==> src/rtl/mac_mul_negator_pipe.sv <==
// Two-stage sign-magnitude front end for the MAC multiplier array: groups lanes into
// 1..NUM_LANES-lane words, converts signed words to magnitudes and emits product-sign flags.
module mac_mul_negator_pipe #(
    parameter  int NUM_LANES  = 4,
    parameter  int LANE_WIDTH = 8,
    localparam int LOG2_LANES = $clog2(NUM_LANES),
    localparam int MODE_W     = $clog2(LOG2_LANES + 1),
    localparam int DW         = NUM_LANES * LANE_WIDTH
) (
    input  logic                 clk,
    input  logic                 rst_n,
    input  logic                 flush,
    input  logic                 in_valid,
    output logic                 in_ready,
    input  logic [MODE_W-1:0]    mode_in,
    input  logic                 signed_in,
    input  logic [DW-1:0]        a_in,
    input  logic [DW-1:0]        b_in,
    output logic                 out_valid,
    input  logic                 out_ready,
    output logic [DW-1:0]        a_out,
    output logic [DW-1:0]        b_out,
    output logic [NUM_LANES-1:0] c_neg,
    output logic [MODE_W-1:0]    mode_out
);

    localparam logic [MODE_W-1:0] MAX_MODE = MODE_W'(LOG2_LANES);

    logic                 r_s1_valid;
    logic [DW-1:0]        r_s1_a;
    logic [DW-1:0]        r_s1_b;
    logic [MODE_W-1:0]    r_s1_mode;
    logic                 r_s1_signed;
    logic [NUM_LANES-1:0] r_s1_zeroA;
    logic [NUM_LANES-1:0] r_s1_zeroB;
    logic [NUM_LANES-1:0] r_s1_signA;
    logic [NUM_LANES-1:0] r_s1_signB;

    logic                 r_s2_valid;
    logic [DW-1:0]        r_s2_a;
    logic [DW-1:0]        r_s2_b;
    logic [NUM_LANES-1:0] r_s2_cneg;
    logic [MODE_W-1:0]    r_s2_mode;

    logic                 w_s1Load;
    logic                 w_s2Load;
    logic                 w_accept;
    logic [MODE_W-1:0]    w_modeNorm;
    logic [NUM_LANES-1:0] w_zeroA;
    logic [NUM_LANES-1:0] w_zeroB;
    logic [NUM_LANES-1:0] w_signA;
    logic [NUM_LANES-1:0] w_signB;
    logic [NUM_LANES-1:0] w_firstLane;
    logic [NUM_LANES-1:0] w_negA;
    logic [NUM_LANES-1:0] w_negB;
    logic [DW-1:0]        w_magA;
    logic [DW-1:0]        w_magB;
    logic [NUM_LANES-1:0] w_cneg;

    // The borrow restarts at each group's lowest lane and ripples only through all-zero lanes.
    function automatic logic [DW-1:0] toMagnitude(
        input logic [DW-1:0]        data,
        input logic [NUM_LANES-1:0] zero,
        input logic [NUM_LANES-1:0] neg,
        input logic [NUM_LANES-1:0] first
    );
        logic                  chain;
        logic                  cin;
        logic [LANE_WIDTH-1:0] lane;
        toMagnitude = data;
        chain       = 1'b0;
        for (int i = 0; i < NUM_LANES; i++) begin
            cin   = first[i] | chain;
            chain = cin & zero[i];
            lane  = data[i*LANE_WIDTH +: LANE_WIDTH];
            if (neg[i]) begin
                toMagnitude[i*LANE_WIDTH +: LANE_WIDTH] = ~lane + {{(LANE_WIDTH-1){1'b0}}, cin};
            end
        end
    endfunction

    assign w_s2Load   = ~r_s2_valid | out_ready;
    assign w_s1Load   = ~r_s1_valid | w_s2Load;
    assign in_ready   = w_s1Load & ~flush;
    assign w_accept   = in_valid & in_ready;
    assign w_modeNorm = (mode_in > MAX_MODE) ? '0 : mode_in;

    always_comb begin
        w_zeroA = '0;
        w_zeroB = '0;
        w_signA = '0;
        w_signB = '0;
        for (int i = 0; i < NUM_LANES; i++) begin
            w_zeroA[i] = (a_in[i*LANE_WIDTH +: LANE_WIDTH] == '0);
            w_zeroB[i] = (b_in[i*LANE_WIDTH +: LANE_WIDTH] == '0);
            for (int m = 0; m <= LOG2_LANES; m++) begin
                if (w_modeNorm == MODE_W'(m)) begin
                    w_signA[i] = a_in[(i | ((1 << m) - 1)) * LANE_WIDTH + LANE_WIDTH - 1];
                    w_signB[i] = b_in[(i | ((1 << m) - 1)) * LANE_WIDTH + LANE_WIDTH - 1];
                end
            end
        end
    end

    always_comb begin
        w_firstLane = '0;
        for (int i = 0; i < NUM_LANES; i++) begin
            for (int m = 0; m <= LOG2_LANES; m++) begin
                if (r_s1_mode == MODE_W'(m)) begin
                    w_firstLane[i] = ((i & ((1 << m) - 1)) == 0);
                end
            end
        end
    end

    assign w_negA = r_s1_signA & {NUM_LANES{r_s1_signed}};
    assign w_negB = r_s1_signB & {NUM_LANES{r_s1_signed}};
    assign w_magA = toMagnitude(r_s1_a, r_s1_zeroA, w_negA, w_firstLane);
    assign w_magB = toMagnitude(r_s1_b, r_s1_zeroB, w_negB, w_firstLane);
    assign w_cneg = r_s1_signed ? (r_s1_signA ^ r_s1_signB) : '0;

    always_ff @(posedge clk or negedge rst_n) begin
        if (!rst_n) begin
            r_s1_valid  <= 1'b0;
            r_s1_a      <= '0;
            r_s1_b      <= '0;
            r_s1_mode   <= '0;
            r_s1_signed <= 1'b0;
            r_s1_zeroA  <= '0;
            r_s1_zeroB  <= '0;
            r_s1_signA  <= '0;
            r_s1_signB  <= '0;
        end else if (flush) begin
            r_s1_valid <= 1'b0;
        end else if (w_s1Load) begin
            r_s1_valid <= in_valid;
            if (w_accept) begin
                r_s1_a      <= a_in;
                r_s1_b      <= b_in;
                r_s1_mode   <= w_modeNorm;
                r_s1_signed <= signed_in;
                r_s1_zeroA  <= w_zeroA;
                r_s1_zeroB  <= w_zeroB;
                r_s1_signA  <= w_signA;
                r_s1_signB  <= w_signB;
            end
        end
    end

    always_ff @(posedge clk or negedge rst_n) begin
        if (!rst_n) begin
            r_s2_valid <= 1'b0;
            r_s2_a     <= '0;
            r_s2_b     <= '0;
            r_s2_cneg  <= '0;
            r_s2_mode  <= '0;
        end else if (flush) begin
            r_s2_valid <= 1'b0;
        end else if (w_s2Load) begin
            r_s2_valid <= r_s1_valid;
            if (r_s1_valid) begin
                r_s2_a    <= w_magA;
                r_s2_b    <= w_magB;
                r_s2_cneg <= w_cneg;
                r_s2_mode <= r_s1_mode;
            end
        end
    end

    assign out_valid = r_s2_valid;
    assign a_out     = r_s2_a;
    assign b_out     = r_s2_b;
    assign c_neg     = r_s2_cneg;
    assign mode_out  = r_s2_mode;

endmodule

==> config.mk <==
export PLATFORM = asap7
export DESIGN_NAME = mac_mul_negator_pipe
export DESIGN_NICKNAME = d
export VERILOG_FILES = /design/src/rtl/mac_mul_negator_pipe.sv
export SDC_FILE = /design/constraint.sdc
export NUM_CORES = 1
export LEC_CHECK = 0
export BUFFER_PORTS_ARGS = -buffer_cell BUFx2_ASAP7_75t_R
export CAP_MARGIN = 15
export CORE_UTILIZATION = 55
export CORNER = BC
export DETAILED_ROUTE_END_ITERATION = 10
export PLACE_DENSITY = 0.79
export SYNTH_ARGS = -nofsm -noshare
export SYNTH_HDL_FRONTEND = slang
export SYNTH_SLANG_ARGS = --single-unit
==> constraint.sdc <==
# times in ps, capacitances in fF
create_clock -name clk -period 463 [get_ports clk]
set_input_delay 69.45 -clock clk [delete_from_list [all_inputs] [get_ports clk]]
set_output_delay 69.45 -clock clk [all_outputs]
set_load 10 [all_outputs]
==> flow_summary.ini, run 1 <==
[setup_path]
end_kind = flip-flop
critPathMaxStageDelay_ps = 57
cp-start-kind = flip-flop
reg2reg_slack_ps = 185
slowest_stage = BUFx3
arrival_ps = 324
path_buf_inv = 1
path_cells = OR3x1, AND3x4, BUFx3, NOR2x1, AO21x1
required_ps = 509
critPathKind = flip-flop to flip-flop
critPathMaxFanout = 75
critPathTopFamily = simple AND/OR/NAND/NOR gates

[cts]
cts_made_buffers = 17
cts_resized = 0
clockBufferDepth = 2
clk_latency_ps = 63
htree_levels = 4
tritoncts = done
cts_root_buf = BUFx4
clkSinkCount = 151
cts_setup_buffers = 0
ctsHoldBuffers = 0
cts.clk_slew.worst_paths_ps = 13

[sta]
rsz0062_at_grt = no
fmax_mhz = 3600
setup_tns_ps = 0
finalSetupViolCount = 0
report.final.slew_viol_count = 0
fin_skew_ps = 4.07
tightest_slew_ps = 209
min_period_ps = 278
finalHoldViolations = 0
slew_headroom_pct = 34.7
min_period_over_period_pct = 60.0

[layout]
area_growth_syn_to_layout_pct = 18.6
layout.nets = 1158
final_cell_mix = DFFASRHQNx1, TIEHIx1, BUFx2
fill_cells = 1153
drive_gt1_share_pct = 32.5
antennaDiodeCount = 0

[placed_design]
gp_congestion = 0.575
dp_hpwl_um = 1620
io_buffers = 143

[floorplanning]
core_sq_um = 213
die_y_um = 16.7
floorplan.rows = 54
ios = 144
dieArea_sq_um = 279
dieWidth_um = 16.7
initial_utilization_pct = 55.7

[global_route]
grt_start_max_net_pins = 89
grtUsagem4_pct = 3.16
m3_usage_pct = 20.3
overflow = 0
grt-busiest-layer = M2
first_global_vias = 7625
grt_first_pass_wirelength_um = 3670
grt.m2_usage_pct = 23.2
grt_use_total_pct = 9.98

[yosys]
syn_inst = 816
ys_seq_area_share_pct = 48.2
avgSynthCellArea_sq_um = 0.146
synth_cell_types = 33
synth_comb_area_leader = compound AO/OA/AOI/OAI gates
ys_warn_count = 1
synthXorXnorAreaFrac_pct = 7.56
synthAdderAreaFrac_pct = 0.221
synth-simple-area-share_pct = 17.9
synthesis.area_sq_um = 119
ys_ff_latch = 151
synth-compound-area-share_pct = 19.6

[drt]
wl_m4_um = 243
drc = 0
wl_per_cell_um = 1.89
drtIter0Drc = 237
via_count = 8176
ant_nets = 0
wl_m3_um = 1150
m2Wirelength_um = 824
firstDrtPassIters = 3
viasPerCell = 6.77
wirelength_um = 2280

[power]
p_sw_uw = 722
p_comb_share_pct = 40.1
total_power_mw = 1.84
p_per_area_mw_per_mm2 = 13100
power_frac_seq_pct = 34.9
p_sw_share_pct = 39.2
ir_drop_mv = 3.98
power.leakage_nw = 69.6
p_clk_share_pct = 25.0
internal_power_mw = 1.12

[job]
maxCapViolCount = 0

[status]
status = completed

[hold_path]
hp-class = primary input to flip-flop
-- power by group through the flow --
stage | registers (mW) | clock network [mW] | logic, mW
2_1_floorplan | 0.627 | 0 | 0.630
3_3_place_gp | 0.649 | 0 | 0.735
3_5_place_dp | 0.650 | 0 | 0.739
4_1_cts | 0.642 | 0.463 | 0.741
5_1_grt | 0.649 | 0.480 | 0.763
6_report | 0.642 | 0.461 | 0.738
-- worst paths after layout --
check | startpoint | to | cells past startpoint
min reg2reg | c_neg[3]$_DFFE_PN0P_ | c_neg[3]$_DFFE_PN0P_ | 1
max reg2reg | out_valid$_DFFE_PN0P_ | r_s1_b[22]$_DFFE_PN0P_ | 5
max in group asynchronous | rst_n | r_s1_a[25]$_DFFE_PN0P_ | 2
min in group asynchronous | rst_n | b_out[26]$_DFFE_PN0P_ | 2
max | out_valid$_DFFE_PN0P_ | r_s1_b[22]$_DFFE_PN0P_ | 5
min | flush | r_s1_valid$_DFFE_PN0P_ | 2
-- logic make-up after synthesis --
kind of cell,after synthesis
and+or+nand+nor,235
other,1
adders and majority gates,2
xor gates and xnor gates,56
DFF,151
buffers and inverters,137
AOI/OAI and AO/OA,234
-- flip-flops by register name (all words and copies together), names as in the netlist --
signal / flops
r_s1_a: 32
c_neg: 4
r_s1_zeroA: 3
out_valid: 1
r_s1_signB: 3
mode_out: 2
r_s1_signed: 1
r_s1_valid: 1
b_out: 32
r_s1_signA: 3
r_s1_zeroB: 3
r_s1_b: 32
a_out: 32
r_s1_mode: 2
-- synth_stat cells --
cell type	instances	area (sq um)
AO221x1	1	0.146
XOR2x2	47	7.54
BUFx3	16	1.40
MAJx2	2	0.262
AND3x2	1	0.102
AO21x2	2	0.204
OR3x1	25	2.19
AOI21x1	5	0.583
AO31x2	2	0.467
AOI211x1	4	0.700
DFFASRHQNx1	151	57.2
BUFx2	32	2.33
XNOR2x2	9	1.44
TIEHIx1	1	0.0437
OR2x6	1	0.175
INVx1	88	3.85
AND4x1	14	1.43
AND5x1	3	0.350
NOR2x1	75	6.56
OR2x2	9	0.787
OR4x1	8	0.816
BUFx6f	1	0.146
OA211x2	15	1.75
OA21x2	55	5.61
NAND2x1	43	3.76
AO21x1	131	11.5
AND2x2	29	2.54
AO32x1	2	0.233
AND3x1	21	1.84
OR5x1	6	0.700
OAI21x1	13	1.52
OA22x2	1	0.146
OAI22x1	3	0.437
-- layout make-up --
cell class / instances / area (sq um) / share of cell area [%]
clock buffers: 22 / 4.20 / 2.98
tie cells: 151 / 6.60 / 4.69
flip-flops and latches: 151 / 57.2 / 40.6
clock inverters: 10 / 0.831 / 0.590
inverters: 88 / 3.85 / 2.73
well taps: 108 / 3.15 / 2.24
repair buffers: 150 / 11.1 / 7.89
multi-input cells: 527 / 53.9 / 38.2
-- through the flow --
stage / utilization, % / cell area [sq um] / setup WS [ps] / hold WS [ps] / instances
after global routing: 66.0 / 141 / 185 / 10.0 / 1207
after floorplan: - / 125 / 264 / 36.9 / 966
final: 66.0 / 141 / 185 / 13.1 / 1207
after detailed placement: 63.7 / 136 / 183 / 38.2 / 1175
after global placement: 63.7 / 136 / 186 / 38.0 / 1175
after CTS: 66.0 / 141 / 201 / 12.1 / 1207
-- per-layer routing --
metal	share of wire [%]	up-vias
M5	2.8	0
M7	0	-
M2	36	4532
M4	11	89
M1	-	3095
M6	0	0
M3	50	460
No activity file was read; power rests on OpenSTA's default activity.
==> run 2: changes to the inputs <==
- clock period: 463 -> 285 ps (I/O delays scaled with it)
==> run 2 against run 1 <==
  * Cell area is 4.6% higher
  * Sequential power is 62% higher
  * Utilization is 3.0 points higher
  * Combinational power is 67% higher
  * Setup slack worse by 140 ps
  * Non-clock buffer count is 74 higher
  * Critical path depth is 2 lower
  * First-iteration DRC count is 26% higher
  * Largest power group unchanged
==> flow_summary.ini, run 2 (same netlist as run 1, synthesis figures left out) <==
[power]
p_per_area_mw_per_mm2 = 20800
ir_drop_mv = 5.60
total_power_mw = 3.06
power.leakage_nw = 74.0

[drt]
viasPerCell = 6.66
via_count = 8531
firstDrtPassIters = 4
drtIter0Drc = 298
wirelength_um = 2380
drc = 0
ant_nets = 0
wl_per_cell_um = 1.86

[cts]
cts_setup_buffers = 0
clkSinkCount = 151
tritoncts = done
clk_latency_ps = 62
htree_levels = 4
cts_root_buf = BUFx4
cts_resized = 0
cts_made_buffers = 17
cts.clk_slew.worst_paths_ps = 13
clockBufferDepth = 2
ctsHoldBuffers = 66

[layout]
final_common_cell = BUFx2
fill_cells = 1118
area_growth_syn_to_layout_pct = 24.0
postLayoutCellArea_sq_um = 147
fin_cells = 1281
antennaDiodeCount = 0
final_util_pct = 69.0
drive_gt1_share_pct = 36.7
final_cell_mix = BUFx2, DFFASRHQNx1, TIEHIx1
layout.nets = 1232

[global_route]
overflow = 0
grt_first_pass_wirelength_um = 3860
grt_use_total_pct = 10.5
grt_start_max_net_pins = 47
first_global_vias = 8053

[sta]
fmax_mhz = 4260
min_period_over_period_pct = 82.3
setup_tns_ps = 0
min_period_ps = 235
timing.hold.ws_ps = 1.58
rsz0062_at_grt = no
slew_headroom_pct = 62.6
fin_ws_ps = 50.3
tightest_slew_ps = 120
finalSetupViolCount = 0
fin_skew_ps = 3.92
report.final.slew_viol_count = 0
finalHoldViolations = 0

[floorplanning]
dieArea_sq_um = 279
die_y_um = 16.7
initial_utilization_pct = 55.7
core_sq_um = 213
dieWidth_um = 16.7
floorplan.rows = 54
ios = 144

[status]
status = completed

[hold_path]
min_to = r_s1_b[7]$_DFFE_PN0P_
hold_depth = 2
hp-class = primary input to flip-flop
min_from = b_in[7]

[setup_path]
reg2reg_slack_ps = 58
rr_startpoint = out_valid$_DFFE_PN0P_
r2r-end = r_s1_b[4]$_DFFE_PN0P_
critPathKind = flip-flop to output port
end_kind = output port
arrival_ps = 192
r2r_cells = 5
required_ps = 242
critPathMaxFanout = 4
cp-start-kind = flip-flop

[job]
maxCapViolCount = 0

[placed_design]
place_ws_ps = 61.0
place_inst = 1183
dp_hpwl_um = 1690
place_area_sq_um = 137
io_buffers = 143
gp_congestion = 0.570
-- run 2: cell type report --
class | instances | area (sq um) | share of cell area [%]
Sequential cell | 151 | 57.2 | 38.9
Multi-Input combinational cell | 527 | 53.9 | 36.6
Timing Repair Buffer | 224 | 17.0 | 11.6
Tie cell | 151 | 6.60 | 4.48
Clock buffer | 24 | 4.62 | 3.14
Inverter | 88 | 3.85 | 2.61
Tap cell | 108 | 3.15 | 2.14
Clock inverter | 8 | 0.904 | 0.614
-- run 2: per-layer routing --
metal  share of wire (%)  vias up  GRT usage (%)  routed length, um
M3                    51      515           21.6               1210
M4                    11       98           2.99                253
M2                    35     4675           23.8                829
M7                     0        -              0                  0
M1                     -     3243              -                  -
M5                   3.7        0           3.28                 87
M6                     0        0              0                  0
-- run 2: worst max-delay path by stage --
stage	startpoint	to	slack [ps]	cells past startpoint
5_1_grt	out_valid$_DFFE_PN0P_	in_ready	45	3
3_5_place_dp	out_ready	r_s1_b[4]$_DFFE_PN0P_	61	6
2_1_floorplan	r_s1_b[31]$_DFFE_PN0P_	b_out[29]$_DFFE_PN0P_	98	6
3_3_place_gp	out_ready	r_s1_b[4]$_DFFE_PN0P_	66	6
4_1_cts	out_valid$_DFFE_PN0P_	in_ready	50	3
6_report	out_valid$_DFFE_PN0P_	in_ready	50	3
-- run 2: worst max-delay path, cell delays in order, from the launching register on --
cell         delay, ps
DFFASRHQNx1         51
OR3x1               32
AND2x2              20
BUFx2               25
-- run 2: power by group --
| group | internal, mW | switching, mW |
|---|---|---|
| clock | 0.466 | 0.325 |
| combinational | 0.524 | 0.707 |
| sequential | 0.887 | 0.151 |
| total | 1.88 | 1.18 |
==> run 3: changes to the inputs <==
- clock period: 285 -> 243 ps (I/O delays scaled with it)
==> run 3 against run 2 <==
  * Cell count rose by 5.3%
  * Register-to-register slack worse by 29 ps
  * Routed wire length rose by 5.8%
  * Combinational power is 20% higher
  * Setup slack worse by 39 ps
  * Clock power rose by 21%
  * Critical path depth is the same
  * Critical endpoint unchanged
==> flow_summary.ini, run 3 (same netlist as run 1, synthesis figures left out) <==
[global_route]
grt_start_max_net_pins = 53
grt_first_pass_wirelength_um = 4030
first_global_vias = 8376
overflow = 0
grt_use_total_pct = 11.1

[cts]
clockBufferDepth = 2
htree_levels = 4
cts_setup_buffers = 0
clk_latency_ps = 65
cts_root_buf = BUFx4
clkSinkCount = 151
cts_made_buffers = 17
cts_resized = 0
tritoncts = done
ctsHoldBuffers = 123
cts.clk_slew.worst_paths_ps = 12

[sta]
fin_skew_ps = 7.46
min_period_over_period_pct = 95.5
min_period_ps = 232
finalHoldViolations = 0
tightest_slew_ps = 84.0
rsz0062_at_grt = no
fmax_mhz = 4310
setup_tns_ps = 0
report.final.slew_viol_count = 0
slew_headroom_pct = 73.8
finalSetupViolCount = 0

[layout]
final_cell_mix = BUFx2, DFFASRHQNx1, TIEHIx1
layout.nets = 1300
fill_cells = 1097
regArea_sq_um = 57.2
final_util_pct = 71.6
final_common_cell = BUFx2
multi_input_area_sq_um = 53.9
postLayoutCellArea_sq_um = 153
antennaDiodeCount = 0
area_growth_syn_to_layout_pct = 28.6
drive_gt1_share_pct = 40.2

[status]
status = completed

[floorplanning]
dieWidth_um = 16.7
floorplan.rows = 54
core_sq_um = 213
die_y_um = 16.7
dieArea_sq_um = 279
initial_utilization_pct = 55.7
ios = 144

[setup_path]
slowest_stage = DFFASRHQNx1
critPathMaxStageDelay_ps = 51
path_cells = OR3x1, AND2x2, BUFx2
end_kind = output port
critPathMaxFanout = 4
cp-start-kind = flip-flop
arrival_ps = 196
critPathKind = flip-flop to output port
required_ps = 207

[placed_design]
gp_congestion = 0.569
io_buffers = 143
dp_hpwl_um = 1720
place_area_sq_um = 138

[job]
maxCapViolCount = 0

[power]
ir_drop_mv = 7.33
power.leakage_nw = 78.0
p_clk_share_pct = 26.2
p_per_area_mw_per_mm2 = 23900
p_sw_mw = 1.40
p_comb_share_pct = 40.6
total_power_mw = 3.65
p_sw_share_pct = 38.4
internal_power_mw = 2.25
power_frac_seq_pct = 33.2

[drt]
wl_per_cell_um = 1.87
firstDrtPassIters = 4
viasPerCell = 6.62
drtIter0Drc = 208
ant_nets = 0
via_count = 8935
wirelength_um = 2520
drc = 0

[hold_path]
hp-class = primary input to asynchronous set/reset pin
run 3: cell count changes in the layout (fill, tap and decap cells not counted), sizes merged:
cell / delta
CKINVDC: -1
BUF: +68
INV: +1
run 3: area by class of cell:
class                   count  area share [%]
clock buffers              24            3.16
clock inverters             8           0.449
inverters                  88            2.52
multi-input cells         527            35.3
flip-flops and latches    151            37.5
well taps                 108            2.06
tie cells                 151            4.33
repair buffers            292            14.7
run 3: power by group through the flow:
stage | sequential [mW] | clock (mW) | combinational [mW]
global route | 1.23 | 0.991 | 1.53
global placement | 1.23 | 0 | 1.42
detailed placement | 1.23 | 0 | 1.43
finish | 1.21 | 0.956 | 1.48
floorplan | 1.19 | 0 | 1.20
CTS | 1.21 | 0.958 | 1.48
run 3: path summary, 6_finish.rpt:
kind / start / end / slack [ps] / depth (start not counted)
max in group asynchronous: rst_n / r_s1_mode[1]$_DFFE_PN0P_ / 203 / 3
setup reg to reg: out_valid$_DFFE_PN0P_ / r_s1_b[7]$_DFFE_PN0P_ / 28 / 5
setup / recovery: out_valid$_DFFE_PN0P_ / in_ready / 11 / 3
min in group clk: b_in[9] / r_s1_b[9]$_DFFE_PN0P_ / 3 / 3
hold reg to reg: c_neg[3]$_DFFE_PN0P_ / c_neg[3]$_DFFE_PN0P_ / 38 / 1
hold / removal: rst_n / a_out[2]$_DFFE_PN0P_ / 2 / 3
run 3: stage by stage:
step | hold WS [ps] | cells | setup WS [ps]
2_1_floorplan | 19.5 | 966 | 55.6
3_3_place_gp | 38.1 | 1188 | 42.1
3_5_place_dp | 38.2 | 1188 | 40.3
4_1_cts | 0.000361 | 1343 | 14.3
5_1_grt | 0.0613 | 1349 | 3.39
6_report | 1.98 | 1349 | 10.9
run 3: worst max-delay path, delay by kind of cell, from the launching register on:
family / cells / cell delay (ps)
AND/OR/NAND/NOR: 2 / 52
flip-flops: 1 / 51
buffers and inverters: 1 / 25
run 3: per-layer routing:
metal  wire [um]  global-route usage (%)  vias to the layer above  part of all wire (%)
M6             0                       0                        0                     0
M5            94                    3.43                        2                   3.7
M2           870                    24.5                     4832                    35
M4           263                    3.29                      103                    10
M1             -                       -                     3379                     -
M3          1290                    23.1                      619                    51
M7             0                       0                        -                     0
